==> config.mk <==
export PLATFORM = ihp-sg13g2
export DESIGN_NAME = prom_boot_loader_flat
export DESIGN_NICKNAME = d
export VERILOG_FILES = /design/src/rtl/prom_boot_loader_if.sv /design/src/rtl/prom_boot_loader.sv /design/src/flat_wrapper.sv
export SDC_FILE = /design/constraint.sdc
export NUM_CORES = 1
export LEC_CHECK = 0
export BUFFER_PORTS_ARGS = -buffer_cell sg13g2_buf_4
export CORE_MARGIN = 22
export CORE_UTILIZATION = 60
export CTS_BUF_LIST = sg13g2_buf_8
export DETAILED_ROUTE_END_ITERATION = 12
export PLACE_DENSITY = 0.82
export SKIP_LAST_GASP = 1
export SLEW_MARGIN = 0
export SYNTH_ARGS = -nofsm -noshare
export SYNTH_HDL_FRONTEND = slang
export SYNTH_SLANG_ARGS = --single-unit
==> constraint.sdc <==
create_clock -name clk -period 3.7 [get_ports clk]
set_input_delay 0.185 -clock clk [delete_from_list [all_inputs] [get_ports clk]]
set_output_delay 0.185 -clock clk [all_outputs]
set_load 0.005 [all_outputs]
==> src/rtl/prom_boot_loader_if.sv <==
// Purpose: UART-receive and PROM-write signal bundle for the boot loader.
//   rx_data_i/rx_ready_i : received byte and its valid strobe (into the loader)
//   rx_ack_o             : byte consumed (out of the loader)
//   prom_we_o/prom_addr_o/prom_data_o : one-cycle PROM word write (out of the loader)
// The master modport is the side that supplies bytes and sinks PROM writes;
// the slave modport is the boot loader itself.
interface prom_boot_loader_if #(
   parameter int unsigned ADDR_BITS = 6
);
   logic [7:0]           rx_data_i;
   logic                 rx_ready_i;
   logic                 rx_ack_o;
   logic                 prom_we_o;
   logic [ADDR_BITS-1:0] prom_addr_o;
   logic [15:0]          prom_data_o;

   modport master (
      output rx_data_i, rx_ready_i,
      input  rx_ack_o, prom_we_o, prom_addr_o, prom_data_o
   );

   modport slave (
      input  rx_data_i, rx_ready_i,
      output rx_ack_o, prom_we_o, prom_addr_o, prom_data_o
   );
endinterface

==> src/rtl/prom_boot_loader.sv <==
// Purpose: framed boot controller between the UART receiver and the instruction PROM.
//   Parses SYNC / LEN / LEN x {lo,hi} / CSUM frames, writes 16-bit words into the
//   PROM from address 0 and releases CPU reset only after a frame checksum verifies.
// Ports:
//   clk, reset_n : clock and synchronous active-low reset
//   bus (slave)  : rx byte input, rx_ack_o, PROM write strobe/address/data
//   cpu_reset_o  : active-high CPU reset
//   busy_o       : frame in progress
//   error_o      : 0 none, 1 bad LEN, 2 checksum fail, 3 inter-byte timeout
module prom_boot_loader #(
   parameter int unsigned ROM_WORDS      = 42,
   parameter logic [7:0]  SYNC_BYTE      = 8'hA5,
   parameter int unsigned TIMEOUT_CYCLES = 160
) (
   input  logic               clk,
   input  logic               reset_n,
   prom_boot_loader_if.slave  bus,
   output logic               cpu_reset_o,
   output logic               busy_o,
   output logic [1:0]         error_o
);
   localparam int unsigned ADDR_BITS = $clog2(ROM_WORDS);
   localparam int unsigned CNT_BITS  = $clog2(ROM_WORDS + 1);
   localparam int unsigned TMR_BITS  = $clog2(TIMEOUT_CYCLES);

   localparam logic [1:0] ERR_NONE = 2'd0;
   localparam logic [1:0] ERR_LEN  = 2'd1;
   localparam logic [1:0] ERR_CSUM = 2'd2;
   localparam logic [1:0] ERR_TMO  = 2'd3;

   typedef enum logic [2:0] {
      S_IDLE = 3'd0,
      S_LEN  = 3'd1,
      S_LO   = 3'd2,
      S_HI   = 3'd3,
      S_CSUM = 3'd4,
      S_RUN  = 3'd5
   } state_t;

   state_t r_state, w_state_nxt;

   logic                 r_we, w_we_nxt;
   logic [ADDR_BITS-1:0] r_prom_addr, w_prom_addr_nxt;
   logic [15:0]          r_prom_data, w_prom_data_nxt;
   logic                 r_cpu_reset, w_cpu_reset_nxt;
   logic                 r_busy, w_busy_nxt;
   logic [1:0]           r_error, w_error_nxt;
   logic [7:0]           r_sum, w_sum_nxt;
   logic [7:0]           r_lo, w_lo_nxt;
   logic [ADDR_BITS-1:0] r_addr, w_addr_nxt;
   logic [CNT_BITS-1:0]  r_remaining, w_remaining_nxt;
   logic [TMR_BITS-1:0]  r_timer, w_timer_nxt;

   logic       w_byte;
   logic       w_is_sync;
   logic       w_in_frame;
   logic       w_timeout;
   logic       w_len_bad;
   logic [7:0] w_sum_add;

   // Byte qualifiers shared by next-state and output logic
   assign w_byte     = bus.rx_ready_i;
   assign w_is_sync  = (bus.rx_data_i == SYNC_BYTE);
   assign w_in_frame = (r_state == S_LEN) || (r_state == S_LO) ||
                       (r_state == S_HI)  || (r_state == S_CSUM);
   assign w_timeout  = w_in_frame && !w_byte &&
                       (r_timer == TMR_BITS'(TIMEOUT_CYCLES - 1));
   assign w_len_bad  = (bus.rx_data_i == 8'd0) || (bus.rx_data_i > 8'(ROM_WORDS));
   assign w_sum_add  = r_sum + bus.rx_data_i;

   // Loader never back-pressures the UART
   assign bus.rx_ack_o    = bus.rx_ready_i & reset_n;
   assign bus.prom_we_o   = r_we;
   assign bus.prom_addr_o = r_prom_addr;
   assign bus.prom_data_o = r_prom_data;
   assign cpu_reset_o     = r_cpu_reset;
   assign busy_o          = r_busy;
   assign error_o         = r_error;

   // State register
   always_ff @(posedge clk) begin
      if (!reset_n) r_state <= S_IDLE;
      else          r_state <= w_state_nxt;
   end

   // Next-state logic; SYNC inside a frame is plain data
   always_comb begin
      w_state_nxt = r_state;
      if (w_timeout) begin
         w_state_nxt = S_IDLE;
      end else if (w_byte) begin
         case (r_state)
            S_IDLE, S_RUN: if (w_is_sync) w_state_nxt = S_LEN;
            S_LEN:         w_state_nxt = w_len_bad ? S_IDLE : S_LO;
            S_LO:          w_state_nxt = S_HI;
            S_HI:          w_state_nxt = (r_remaining == CNT_BITS'(1)) ? S_CSUM : S_LO;
            S_CSUM:        w_state_nxt = (w_sum_add == 8'd0) ? S_RUN : S_IDLE;
            default:       w_state_nxt = S_IDLE;
         endcase
      end
   end

   // Next values of registered outputs and datapath
   always_comb begin
      w_we_nxt        = 1'b0;
      w_prom_addr_nxt = r_prom_addr;
      w_prom_data_nxt = r_prom_data;
      w_cpu_reset_nxt = r_cpu_reset;
      w_busy_nxt      = r_busy;
      w_error_nxt     = r_error;
      w_sum_nxt       = r_sum;
      w_lo_nxt        = r_lo;
      w_addr_nxt      = r_addr;
      w_remaining_nxt = r_remaining;
      w_timer_nxt     = '0;

      if (w_timeout) begin
         w_error_nxt = ERR_TMO;
         w_busy_nxt  = 1'b0;
      end else if (w_byte) begin
         case (r_state)
            S_IDLE, S_RUN: begin
               if (w_is_sync) begin
                  w_sum_nxt       = 8'd0;
                  w_error_nxt     = ERR_NONE;
                  w_busy_nxt      = 1'b1;
                  w_cpu_reset_nxt = 1'b1;
               end
            end
            S_LEN: begin
               if (w_len_bad) begin
                  w_error_nxt = ERR_LEN;
                  w_busy_nxt  = 1'b0;
               end else begin
                  w_remaining_nxt = CNT_BITS'(bus.rx_data_i);
                  w_addr_nxt      = '0;
                  w_sum_nxt       = bus.rx_data_i;
               end
            end
            S_LO: begin
               w_lo_nxt  = bus.rx_data_i;
               w_sum_nxt = w_sum_add;
            end
            S_HI: begin
               w_we_nxt        = 1'b1;
               w_prom_addr_nxt = r_addr;
               w_prom_data_nxt = {bus.rx_data_i, r_lo};
               w_sum_nxt       = w_sum_add;
               w_addr_nxt      = ADDR_BITS'(r_addr + 1'b1);
               w_remaining_nxt = CNT_BITS'(r_remaining - 1'b1);
            end
            S_CSUM: begin
               w_busy_nxt = 1'b0;
               if (w_sum_add == 8'd0) w_cpu_reset_nxt = 1'b0;
               else                   w_error_nxt     = ERR_CSUM;
            end
            default: ;
         endcase
      end else if (w_in_frame) begin
         w_timer_nxt = TMR_BITS'(r_timer + 1'b1);
      end
   end

   // Output and datapath registers
   always_ff @(posedge clk) begin
      if (!reset_n) begin
         r_we        <= 1'b0;
         r_prom_addr <= '0;
         r_prom_data <= '0;
         r_cpu_reset <= 1'b1;
         r_busy      <= 1'b0;
         r_error     <= ERR_NONE;
         r_sum       <= '0;
         r_lo        <= '0;
         r_addr      <= '0;
         r_remaining <= '0;
         r_timer     <= '0;
      end else begin
         r_we        <= w_we_nxt;
         r_prom_addr <= w_prom_addr_nxt;
         r_prom_data <= w_prom_data_nxt;
         r_cpu_reset <= w_cpu_reset_nxt;
         r_busy      <= w_busy_nxt;
         r_error     <= w_error_nxt;
         r_sum       <= w_sum_nxt;
         r_lo        <= w_lo_nxt;
         r_addr      <= w_addr_nxt;
         r_remaining <= w_remaining_nxt;
         r_timer     <= w_timer_nxt;
      end
   end
endmodule

==> src/flat_wrapper.sv <==
// flat-port wrapper written by rule: the top's interface ports become plain ports
module prom_boot_loader_flat 
#(
   parameter int unsigned ROM_WORDS      = 42,
   parameter logic [7:0]  SYNC_BYTE      = 8'hA5,
   parameter int unsigned TIMEOUT_CYCLES = 160
)
  (clk, reset_n, cpu_reset_o, busy_o, error_o, bus_rx_data_i, bus_rx_ready_i, bus_rx_ack_o, bus_prom_we_o, bus_prom_addr_o, bus_prom_data_o);
  prom_boot_loader_if #(.ADDR_BITS((6))) bus_i ();
  input  logic clk;
  input  logic reset_n;
  output logic cpu_reset_o;
  output logic busy_o;
  output logic [1:0] error_o;
  input wire logic [$bits(bus_i.rx_data_i)-1:0] bus_rx_data_i;
  input wire logic [$bits(bus_i.rx_ready_i)-1:0] bus_rx_ready_i;
  output wire logic [$bits(bus_i.rx_ack_o)-1:0] bus_rx_ack_o;
  output wire logic [$bits(bus_i.prom_we_o)-1:0] bus_prom_we_o;
  output wire logic [$bits(bus_i.prom_addr_o)-1:0] bus_prom_addr_o;
  output wire logic [$bits(bus_i.prom_data_o)-1:0] bus_prom_data_o;
  assign bus_i.rx_data_i = bus_rx_data_i;
  assign bus_i.rx_ready_i = bus_rx_ready_i;
  assign bus_rx_ack_o = bus_i.rx_ack_o;
  assign bus_prom_we_o = bus_i.prom_we_o;
  assign bus_prom_addr_o = bus_i.prom_addr_o;
  assign bus_prom_data_o = bus_i.prom_data_o;
  prom_boot_loader #(.ROM_WORDS(ROM_WORDS), .SYNC_BYTE(SYNC_BYTE), .TIMEOUT_CYCLES(TIMEOUT_CYCLES)) u_core (.clk(clk), .reset_n(reset_n), .bus(bus_i), .cpu_reset_o(cpu_reset_o), .busy_o(busy_o), .error_o(error_o));
endmodule
Word level (Yosys, flattened, before mapping)
Cells that the tools add are included.

storage, ports and cells
  register bits = 66
  output and inout bits = 28
  logic and storage cells = 90

cells by class
  add/sub/neg operators = 4
  order comparisons = 1
  equal/unequal tests = 15
  muxes and demuxes = 24
  bitwise gates (word level) = 5
  reductions and logical operators = 29

operators with widths
  kind                                                                      number
  6-bit one-hot mux with 2 select lines                                     2
  8-bit one-hot mux with 3 select lines                                     1
  8-bit equality test (second input constant)                               2
  8-bit logical NOT                                                         2
  8-bit 2-to-1 mux                                                          2
  3-bit one-hot mux with 5 select lines                                     1
  5-bit AND reduction                                                       3
  2-bit 2-to-1 mux                                                          6
  6-bit 2-to-1 mux                                                          2
  3-bit 2-to-1 mux                                                          3
  8-bit by 1-bit adder with 8-bit output (second input constant)            1
  8-bit adder                                                               1
  8-bit by 6-bit > comparator with 1-bit output (second input constant)     1
  4-bit AND reduction                                                       2
  6-bit by 1-bit adder with 6-bit output (second input constant)            1
  3-bit by 2-bit equality test with 1-bit output (second input constant)    2
  3-bit equality test (second input constant)                               2
  6-bit by 1-bit equality test with 1-bit output (second input constant)    1
  3-bit by 1-bit inequality test with 1-bit output (second input constant)  2
  2-bit one-hot mux with 3 select lines                                     1
  3-bit AND reduction                                                       2
  2-bit nonzero test                                                        3
  3-bit nonzero test                                                        2
  2-bit OR reduction                                                        3
  other kinds (18)                                                          30

Depth between registers and ports, before layout
Gate-level depths: netlist of run 1.

  depth in word-level cells = 8
  mapped depth = 11
  mapped depth without buffers = 7

Worst setup path after synthesis of run 1
OpenSTA, ideal clock, no wires.

  path kind = input -> register
  start = input bus_rx_data_i[7]
  end = register u_core.r_addr[4]
  setup time = 0.123 ns
  arrival = 1.130 ns
  slack = 2.447 ns
  stages on the path = 10
  buffers on the path = 3
  cells stage by stage = buf_4 > or2_1 > a21o_1 > a21o_1 > buf_4 > a21oi_1 > buf_4 > nand4_1 > xor2_1 > nor2_1

between the ends
  longest elaborated chain between the ends = 4
  elaborated cells between the ends (all ways) = 5
  those cells by class = order compare (1); eq/ne (1); reduce/logical (3)

ends and longest elaborated chain
  what                                                                                       RTL line                 source
  from (decl)                                                                                flat_wrapper.sv:15       input wire logic [$bits(bus_i.rx_data_i)-1:0] bus_rx_data_i;
  8-bit by 6-bit > comparator with 1-bit output / 8-bit logical NOT (equally long branches)  prom_boot_loader.sv:68   assign w_len_bad = (bus.rx_data_i == 8'd0) || (bus.rx_data_i > 8'(ROM_WORDS));
  1-bit logical OR *                                                                         prom_boot_loader.sv:68
  2-bit inequality test (no source line) *                                                   n/a
  4-bit AND reduction (no source line) *                                                     n/a
  to (signal assigned)                                                                       prom_boot_loader.sv:187  r_addr <= w_addr_nxt;
  to (decl)                                                                                  prom_boot_loader.sv:50   logic [ADDR_BITS-1:0] r_addr, w_addr_nxt;

Every way passes the cells marked *; elsewhere a longest branch is shown, timed or not.
A chain may end at the register's enable or synchronous reset.

Final worst setup path of run 1
  start = register u_core.r_state[1]
  end = register u_core.r_addr[4]

between the ends
  longest elaborated chain between the ends = 8
  elaborated cells between the ends (all ways) = 14
  those cells by class = eq/ne (5); mux (1); bitwise (1); reduce/logical (7)

ends and longest elaborated chain
  what                                                                                                                     RTL line                                         source
  from (decl)                                                                                                              prom_boot_loader.sv:40                           state_t r_state, w_state_nxt;
  from (signal assigned)                                                                                                   prom_boot_loader.sv:83                           else r_state <= w_state_nxt;
  3-bit by 1-bit equality test with 1-bit output / 3-bit by 2-bit equality test with 1-bit output (equally long branches)  prom_boot_loader.sv:64, prom_boot_loader.sv:121
  1-bit logical OR (2 in a row)                                                                                            prom_boot_loader.sv:64                           assign w_in_frame = (r_state == S_LEN) || (r_state == S_LO) ||
  1-bit logical OR                                                                                                         prom_boot_loader.sv:65                           (r_state == S_HI) || (r_state == S_CSUM);
  1-bit logical AND (2 in a row)                                                                                           prom_boot_loader.sv:66                           assign w_timeout = w_in_frame && !w_byte &&
  1-bit inverter (no source line)                                                                                          n/a
  4-bit AND reduction (no source line)                                                                                     n/a

Several ways; a longest one is shown, not always the timed one.

==> impl_metrics.yaml, run 1 <==
status:
  status: "finished, violations left"
  violations: "max-fanout violations"
setup_path:
  cp_max_fo: 8
  rr_worst_depth: 8
  required_ns: 3.79
  cp_common_cell: "buf_1"
  slowest_stage: "dfrbpq_1"
  critPathLaunch: "u_core.r_state[1]"
  max_stage_delay_ns: 0.25
  cp-start-kind: "flip-flop"
  crit_type: "flip-flop to flip-flop"
  rr_startpoint: "u_core.r_state[1]"
  r2r_slack_ns: 2.03
  timing.rr.end: "u_core.r_addr[4]"
  crit_path_end_kind: "flip-flop"
  crit_arrival_ns: 1.76
  cp_cell_sequence: "buf_1, inv_1, a21oi_1, buf_1, buf_1, nand4_1, xor2_1, nor2_1"
sta:
  finalSetupViolCount: 0
  hold_violations: 0
  fmax_ghz: 0.5990
  period_share_pct: 45.12
  rsz0062_at_grt: "false"
  finClkSkew_ns: 0.005335
  drv_slew: 0
  fin_tns_setup_ns: 0
  worst_slack_ns: 2.031
  fin_crit_ns: 1.669
  slew_headroom_pct: 84.45
  worst_pin_slew_ns: 0.3898
  drv_fanout: 1
drt:
  vias: 3673
  drc_errors: 0
  drtAntennaViolNets: 0
  detail_route.vias_per_cell: 6.041
  drt-wirelength-per-cell_um: 22.35
  routed_wl_um: 13590
  first_pass_iters: 4
  drtIter0Drc: 255
power:
  ir_drop_mv: 5.284
  switching_power_mw: 0.2543
  clkPwrFrac_pct: 35.4
  internal_power_mw: 1.327
  p_leak_nw: 264.8
  p_total_mw: 1.582
  power_density_nw_per_um2: 186.0
  comb_power_share_pct: 3.6
  switching_share_pct: 16.08
  p_seq_share_pct: 61.0
cells_and_area:
  antenna_cells: 0
  stdcell_count: 608
  area_delta_synth_final_pct: 16.30
  nets: 607
  seq_area_um2: 3233
  fillerInstances: 579
  drive_gt1_share_pct: 10.36
  multi_input_area_um2: 3415
  final_cell_area_um2: 8506
placement:
  place_area_um2: 8029
  dp_hpwl_um: 10520
  port_buffers: 38
  placed_cells: 577
  pre_cts_ws_ns: 1.838
  place_congestion: 0.5284
cts:
  cts_setup_buffers: 0
  cts_tree: "done"
  htree_levels: 4
  cts_made_buffers: 17
  clk_pin_slew_ns: 0.03
  cts_resized: 0
  holdBufCountCts: 0
  root_buffer: "buf_8"
  clk_latency_ns: 0.23
  cts_num_sinks: 66
  clk_path_buf_depth: 2
grt:
  grt-ovfl-total: 0
  first_global_vias: 3707
  grt_usage_pct: 8.132
  grt_pass1_wl_um: 22590
  antenna_found_initial: 0
  grt_max_degree: 17
yosys:
  synth_warnings: 1
  yosysSeqAreaShare_pct: 44.21
  syn-mean-instance-area_um2: 15.17
  syn_area_um2: 7314
  synth_seq_cells: 66
  synth_flop_cell: "dfrbpq_1"
  ys_types: 38
  syn_inst: 482
job:
  cap_violations: 0
floorplan:
  coreArea_um2: 12050
  pin_count: 39
  num_tap_cells: 0
  fp.dieW_um: 154.4
  rows: 29
  start_util_pct: 60.70
  die_h_um: 154.4
  die-area_um2: 23840
min_path:
  hold_path_depth: 3
  hold_path_startpoint: "reset_n"
  hp-class: "input pin to flip-flop"
  min_to: "u_core.error_o[1]"
flip-flops by register name, summed over array words and instances, names as in the netlist, 2 cells and up:
signal                  count
u_core.r_addr               6
u_core.bus.prom_addr_o      6
u_core.r_remaining          6
u_core.bus.prom_data_o     16
u_core.error_o              2
u_core.r_lo                 8
u_core.r_state              3
u_core.r_timer              8
u_core.r_sum                8
worst max-delay path: cells and delay by family, from the launching register on:
kind | cells | cell delay (ns)
flip-flops | 1 | 0.25
AND/OR/NAND/NOR | 2 | 0.25
XOR/XNOR | 1 | 0.13
AO/OA/AOI/OAI | 1 | 0.23
buffers and inverters | 4 | 0.67
cells in the mapped netlist (11+ instances only):
master	instances	area [µm²]
buf_1	18	130.6
a22oi_1	11	119.3
a21oi_1	53	480.8
inv_1	15	81.65
nand2_1	56	406.4
a221oi_1	11	159.7
nor2_1	42	304.8
and2_1	18	163.3
nor3_1	11	99.79
xor2_1	11	159.7
o21ai_1	60	544.3
nand3_1	11	99.79
dfrbpq_1	66	3233
logic make-up (layout without fill, tap and decap cells):
family,after synthesis,in the layout,synth area share [%]
AO/OA/AOI/OAI,144,144,19.42
multiplexers,5,5,1.265
other,1,66,0.09924
XOR/XNOR,21,21,4.168
buffers and inverters,60,121,9.006
AND/OR/NAND/NOR,185,185,21.83
flip-flops,66,66,44.21
layout make-up:
type / count / area share [%]
Multi-Input combinational cell: 355 / 40.15
Sequential cell: 66 / 38.01
Timing Repair Buffer: 74 / 9.556
Tie cell: 66 / 5.631
Clock buffer: 17 / 4.714
Inverter: 16 / 1.045
Clock inverter: 14 / 0.8959
placed cells by master, fill, tap and decap left out:
master and count:
and2_2 1, or2_1 5, inv_1 29, nor2_2 2, nand2b_1 9, mux2_1 4
nand4_1 3, nor2_1 42, and3_1 2, nand2_1 56, a21oi_1 53, buf_8 17
or3_1 2, nor2b_1 6, o21ai_1 60, inv_2 1, dfrbpq_1 66, and4_1 4
xnor2_1 10, a21o_1 8, a22oi_1 11, or4_1 2, nor2b_2 1, nand3_1 11
a221oi_1 11, nor3_1 11, mux2_2 1, nor4_1 3, nand3b_1 6, a21oi_2 1
tiehi 66, buf_4 38, xor2_1 11, buf_1 36, and2_1 18, nor3_2 1
layer usage:
metal | global-route usage (%) | wire (µm) | share of wire (%) | vias to the layer above
Metal5 | 0 | 6 | 0.044 | -
Metal1 | - | - | - | 1881
Metal3 | 12.07 | 5908 | 43 | 127
Metal2 | 21.28 | 7069 | 52 | 1663
Metal4 | 0.3307 | 604 | 4.4 | 2
through the flow:
stage	util (%)	hold WS [ns]
final	70.59	0.1255
after global routing	70.59	0.1177
after CTS	70.59	0.1163
after detailed placement	66.63	0.2899
after global placement	66.63	0.2840
after floorplan	-	0.2695
power by group through the flow:
stage                     Clock, mW  Combinational, mW  Sequential, mW
after floorplan                   0             0.0451           0.973
after global placement            0             0.0530           0.973
after detailed placement          0             0.0543           0.973
after CTS                     0.568             0.0546           0.964
after global routing          0.602             0.0633           0.964
final                         0.561             0.0567           0.964
how the worst max path moves through the flow:
stage                                   to  slack [ns]
after floorplan           u_core.r_addr[4]        2.45
after global placement    u_core.r_addr[4]        1.95
after detailed placement  u_core.r_addr[4]        1.84
after CTS                 u_core.r_addr[4]        2.05
after global routing      u_core.r_addr[4]        1.90
final                     u_core.r_addr[4]        2.03
Note: power is estimated with default switching activity, not from simulation.
==> run 2: changes to the inputs <==
CORE_UTILIZATION = 55   (was 60)
PLACE_DENSITY = 0.79   (was 0.82)
clock period = 1.5 ns   (was 3.7 ns; I/O delays follow)
==> run 2 against run 1 <==
- combinational power increased to 2.6 times the previous value
- critical path depth rose by 1
- non-clock buffer count is 22 higher
- design area grew 2.3%
- first-iteration DRC count fell by 28%
- wire length up 1.1%
- the run still ends with max-fanout violations unresolved
- global-route usage fell by 0.76 points
- power increased by 150%
==> impl_metrics.yaml, run 2 (synthesis gave the netlist of run 1 again) <==
status:
  status: "finished, violations left"
  violations: "max-fanout violations"
sta:
  fmax_ghz: 0.6900
  slew_headroom_pct: 88.96
  period_share_pct: 96.61
  worst_pin_slew_ns: 0.2769
  hold_violations: 0
  fin_crit_ns: 1.449
  drv_slew: 0
  drv_fanout: 1
  holdWs_ns: 0.02742
  fin_tns_setup_ns: 0
  worst_slack_ns: 0.05080
  finalSetupViolCount: 0
  finClkSkew_ns: 0.007455
cts:
  root_buffer: "buf_8"
  cts_made_buffers: 17
  clk_path_buf_depth: 2
  htree_levels: 4
  clk_latency_ns: 0.23
  cts_tree: "done"
  cts_num_sinks: 66
  clk_pin_slew_ns: 0.03
power:
  power_density_nw_per_um2: 447.9
  p_total_mw: 3.899
  ir_drop_mv: 10.53
  p_leak_nw: 313.3
setup_path:
  crit_arrival_ns: 1.56
  crit_type: "flip-flop to flip-flop"
  critPathLaunch: "u_core.r_sum[1]"
  rr_startpoint: "u_core.r_sum[1]"
  cp-start-kind: "flip-flop"
  crit_path_end_kind: "flip-flop"
  required_ns: 1.61
  cp_max_fo: 7
cells_and_area:
  area_delta_synth_final_pct: 19.03
  final_cell_area_um2: 8705
  antenna_cells: 0
  largest_register_ffs: 16
  stdcell_count: 630
  fin_util_pct: 66.64
  layout.cells.most_common: "tiehi"
  drive_gt1_share_pct: 11.59
  layout_common_cells: "66 x tiehi, 65 x dfrbpq_1, 60 x o21ai_1, 56 x nand2_1, 53 x a21oi_1"
  nets: 629
floorplan:
  die_h_um: 159.3
  rows: 30
  start_util_pct: 55.99
  num_tap_cells: 0
  pin_count: 39
  fp.dieW_um: 159.3
  die-area_um2: 25380
  coreArea_um2: 13060
grt:
  grt-ovfl-total: 0
  grt_max_degree: 17
  antenna_found_initial: 0
  grt_pass1_wl_um: 22050
  first_global_vias: 3653
  grt_usage_pct: 7.371
placement:
  port_buffers: 38
  pre_cts_ws_ns: 0.07047
  dp_hpwl_um: 10460
  place_congestion: 0.5058
  placed_cells: 595
  place_area_um2: 8183
drt:
  drt-wirelength-per-cell_um: 21.81
  first_pass_iters: 4
  wl_metal4_um: 509
  drtIter0Drc: 183
  wl_metal2_um: 7445
  route.metal3.wl_um: 5782
  drc_errors: 0
  detail_route.vias_per_cell: 5.894
  drtAntennaViolNets: 0
  routed_wl_um: 13740
  vias: 3713
job:
  cap_violations: 0
min_path:
  hold_path_startpoint: "reset_n"
  hp-class: "input pin to flip-flop"
[run 2: critical path: stages (launching register included)]
cell      delay, ns
dfrbpq_1       0.22
a22oi_1        0.13
buf_1          0.10
o21ai_1        0.05
buf_2          0.15
a221oi_1       0.08
or4_1          0.22
a21o_1         0.16
o21ai_1        0.11
and2_1         0.11
[run 2: what timing repair did]
action                                  in CTS  in global routing
hold endpoints to repair                     0                  0
hold buffers                                 0                  0
endpoints found under the setup margin       0                  5
setup buffers                                0                  4
gates resized for setup                      0                  4
[run 2: final cells by class]
class                           instances  area, µm²
Sequential cell                        66       3235
Inverter                               16      88.91
Multi-Input combinational cell        355       3426
Fill cell                             679       4358
Clock buffer                           17      401.0
Clock inverter                         14      76.20
Timing Repair Buffer                   96      999.7
Tie cell                               66      479.0
[run 2: final timing paths]
path              cells past startpoint  slack, ns                   endpoint
hold reg to reg                       2       0.29  u_core.bus.prom_data_o[5]
hold / removal                        3       0.03          u_core.error_o[1]
setup reg to reg                      9       0.05          u_core.r_state[0]
setup / recovery                      9       0.05          u_core.r_state[0]
[run 2: metal layers]
metal	track usage, %	vias up	share of wire [%]
Metal1	-	1922	-
Metal2	19.61	1688	54
Metal3	10.92	101	42
Metal4	0.01785	2	3.7
Metal5	0	-	0.0073
[run 2: report_power, final]
group	internal, mW	total (mW)	switching, mW
combinational	0.0467	0.146	0.0988
sequential	2.38	2.38	0.000297
clock	0.851	1.37	0.523
total	3.28	3.90	0.622
==> run 3: changes to the inputs <==
--- a/config.mk
+++ b/config.mk
@@ -7,3 +7,3 @@
 export LEC_CHECK = 0
-export BUFFER_PORTS_ARGS = -buffer_cell sg13g2_buf_4
+export BUFFER_PORTS_ARGS = -buffer_cell sg13g2_buf_2
 export CORE_MARGIN = 22
@@ -11,2 +11,3 @@
 export CTS_BUF_LIST = sg13g2_buf_8
+export CTS_CLUSTER_SIZE = 4
 export DETAILED_ROUTE_END_ITERATION = 12
--- a/constraint.sdc
+++ b/constraint.sdc
@@ -3,2 +3,2 @@
 set_output_delay 0.075 -clock clk [all_outputs]
-set_load 0.005 [all_outputs]
+set_load 0.1 [all_outputs]
==> run 3 against run 2 <==
- the run still ends with max-fanout violations unresolved
- critical path depth decreased by 1
- clock power hardly changed
- sequential cell count unchanged
- combinational power about the same
- largest power group unchanged
==> impl_metrics.yaml, run 3 (synthesis gave the netlist of run 1 again) <==
floorplan:
  start_util_pct: 55.99
  die_h_um: 159.3
  coreArea_um2: 13060
  pin_count: 39
  rows: 30
  num_tap_cells: 0
  fp.dieW_um: 159.3
  die-area_um2: 25380
min_path:
  hp-class: "input pin to flip-flop"
  hold_path_startpoint: "reset_n"
cells_and_area:
  fin_util_pct: 64.39
  area_delta_synth_final_pct: 15.01
  fillerInstances: 659
  drive_gt1_share_pct: 10.43
  multi_input_area_um2: 3415
  seq_area_um2: 3233
  antenna_cells: 0
  layout_common_cells: "66 x dfrbpq_1, 66 x tiehi, 60 x o21ai_1, 56 x nand2_1, 53 x a21oi_1"
  nets: 622
  largest_register_ffs: 16
power:
  switching_power_mw: 0.6178
  clkPwrFrac_pct: 35.1
  p_total_mw: 3.888
  p_leak_nw: 333.0
  comb_power_share_pct: 3.7
  internal_power_mw: 3.269
  switching_share_pct: 15.89
  ir_drop_mv: 4.999
  p_seq_share_pct: 61.2
  power_density_nw_per_um2: 462.2
placement:
  pre_cts_ws_ns: 0.07399
  port_buffers: 38
  dp_hpwl_um: 10570
  place_congestion: 0.4949
cts:
  clk_pin_slew_ns: 0.03
  cts_tree: "done"
  cts_made_buffers: 17
  htree_levels: 4
  clk_path_buf_depth: 2
  clk_latency_ns: 0.23
  root_buffer: "buf_8"
  cts_num_sinks: 66
  holdBufCountCts: 0
setup_path:
  cp-endpoint: "u_core.error_o[0]"
  r2r_slack_ns: 0.10
  path_buf_inv: 1
  cp_common_cell: "o21ai_1"
  crit_family: "compound AO/OA/AOI/OAI gates"
  crit_path_end_kind: "flip-flop"
  rr_startpoint: "u_core.r_sum[2]"
  critPathLaunch: "u_core.r_sum[2]"
  crit_type: "flip-flop to flip-flop"
  required_ns: 1.61
  cp-start-kind: "flip-flop"
  cp_cell_sequence: "a22oi_1, o21ai_1, o21ai_1, and2_2, a221oi_1, buf_1, nor2_2, a21o_1"
  slowest_stage: "dfrbpq_1"
  rr_worst_depth: 8
  crit_arrival_ns: 1.50
  timing.rr.end: "u_core.error_o[0]"
  cp_max_fo: 6
  cp.depth: 8
  max_stage_delay_ns: 0.23
sta:
  slew_headroom_pct: 89.05
  period_share_pct: 93.18
  fin_tns_setup_ns: 0
  fmax_ghz: 0.7155
  drv_slew: 0
  worst_slack_ns: 0.1023
  fin_crit_ns: 1.398
  finalSetupViolCount: 0
  drv_fanout: 1
  hold_violations: 0
  worst_pin_slew_ns: 0.2745
  rsz0062_at_grt: "false"
  finClkSkew_ns: 0.005212
  holdWs_ns: 0.03844
grt:
  grt_max_degree: 17
  grt_pass1_wl_um: 22020
  grt_usage_pct: 7.387
  first_global_vias: 3676
  antenna_found_initial: 0
  grt-ovfl-total: 0
drt:
  wl_metal4_um: 472
  first_pass_iters: 4
  drtIter0Drc: 212
  route.metal3.wl_um: 5886
  drtAntennaViolNets: 0
  wl_metal2_um: 7256
  vias: 3703
  detail_route.vias_per_cell: 5.944
  routed_wl_um: 13620
  drc_errors: 0
  top_layer_used: "Metal5"
  drt-wirelength-per-cell_um: 21.86
status:
  violations: "max-fanout violations"
  status: "finished, violations left"
job:
  cap_violations: 0
-- run 3: cell types whose count changed in the layout (fill, tap and decap cells not counted), sizes merged --
cell	delta
buf	-7
-- run 3: final cells by class --
| type | instances | share of cell area (%) |
|---|---|---|
| Multi-Input combinational cell | 355 | 40.60 |
| Clock inverter | 14 | 0.9060 |
| Timing Repair Buffer | 89 | 8.542 |
| Sequential cell | 66 | 38.44 |
| Inverter | 16 | 1.057 |
| Tie cell | 66 | 5.695 |
| Clock buffer | 17 | 4.767 |
-- run 3: how the worst min path moves through the flow --
stage                     slack (ns)           endpoint  cells after the start
after floorplan                 0.21  u_core.r_state[1]                      2
after CTS                       0.03  u_core.error_o[1]                      3
after global routing            0.05  u_core.error_o[1]                      3
after detailed placement        0.27  u_core.error_o[1]                      3
final                           0.04  u_core.error_o[1]                      3
after global placement          0.27  u_core.error_o[1]                      3
-- run 3: worst min-delay path: stages --
cell and delay [ns]:
buf_2 0.09, nand2_1 0.04, nor2_1 0.03
-- run 3: layer usage --
metal | vias to the layer above | GRT usage (%)
Metal5 | - | 0
Metal3 | 118 | 11.28
Metal1 | 1908 | -
Metal4 | 2 | 0.1071
Metal2 | 1675 | 19.13
-- run 3: timing repair --
action                                  in CTS  in global routing
endpoints found under the setup margin       0                  5
setup buffers                                0                  1
gates resized for setup                      0                  0
-- run 3: power by group through the flow --
| stage | sequential (mW) | combinational, mW | clock, mW |
|---|---|---|---|
| 6_report | 2.38 | 0.143 | 1.37 |
| 5_1_grt | 2.38 | 0.157 | 1.47 |
| 4_1_cts | 2.38 | 0.138 | 1.39 |
| 3_5_place_dp | 2.40 | 0.137 | 0 |
| 3_3_place_gp | 2.40 | 0.135 | 0 |
| 2_1_floorplan | 2.40 | 0.116 | 0 |
-- run 3: metrics by stage --
stage | instance area (µm²) | instances
floorplan | 7786 | 547
global placement | 7925 | 591
detailed placement | 7925 | 591
CTS | 8402 | 622
global route | 8412 | 623
finish | 8412 | 623
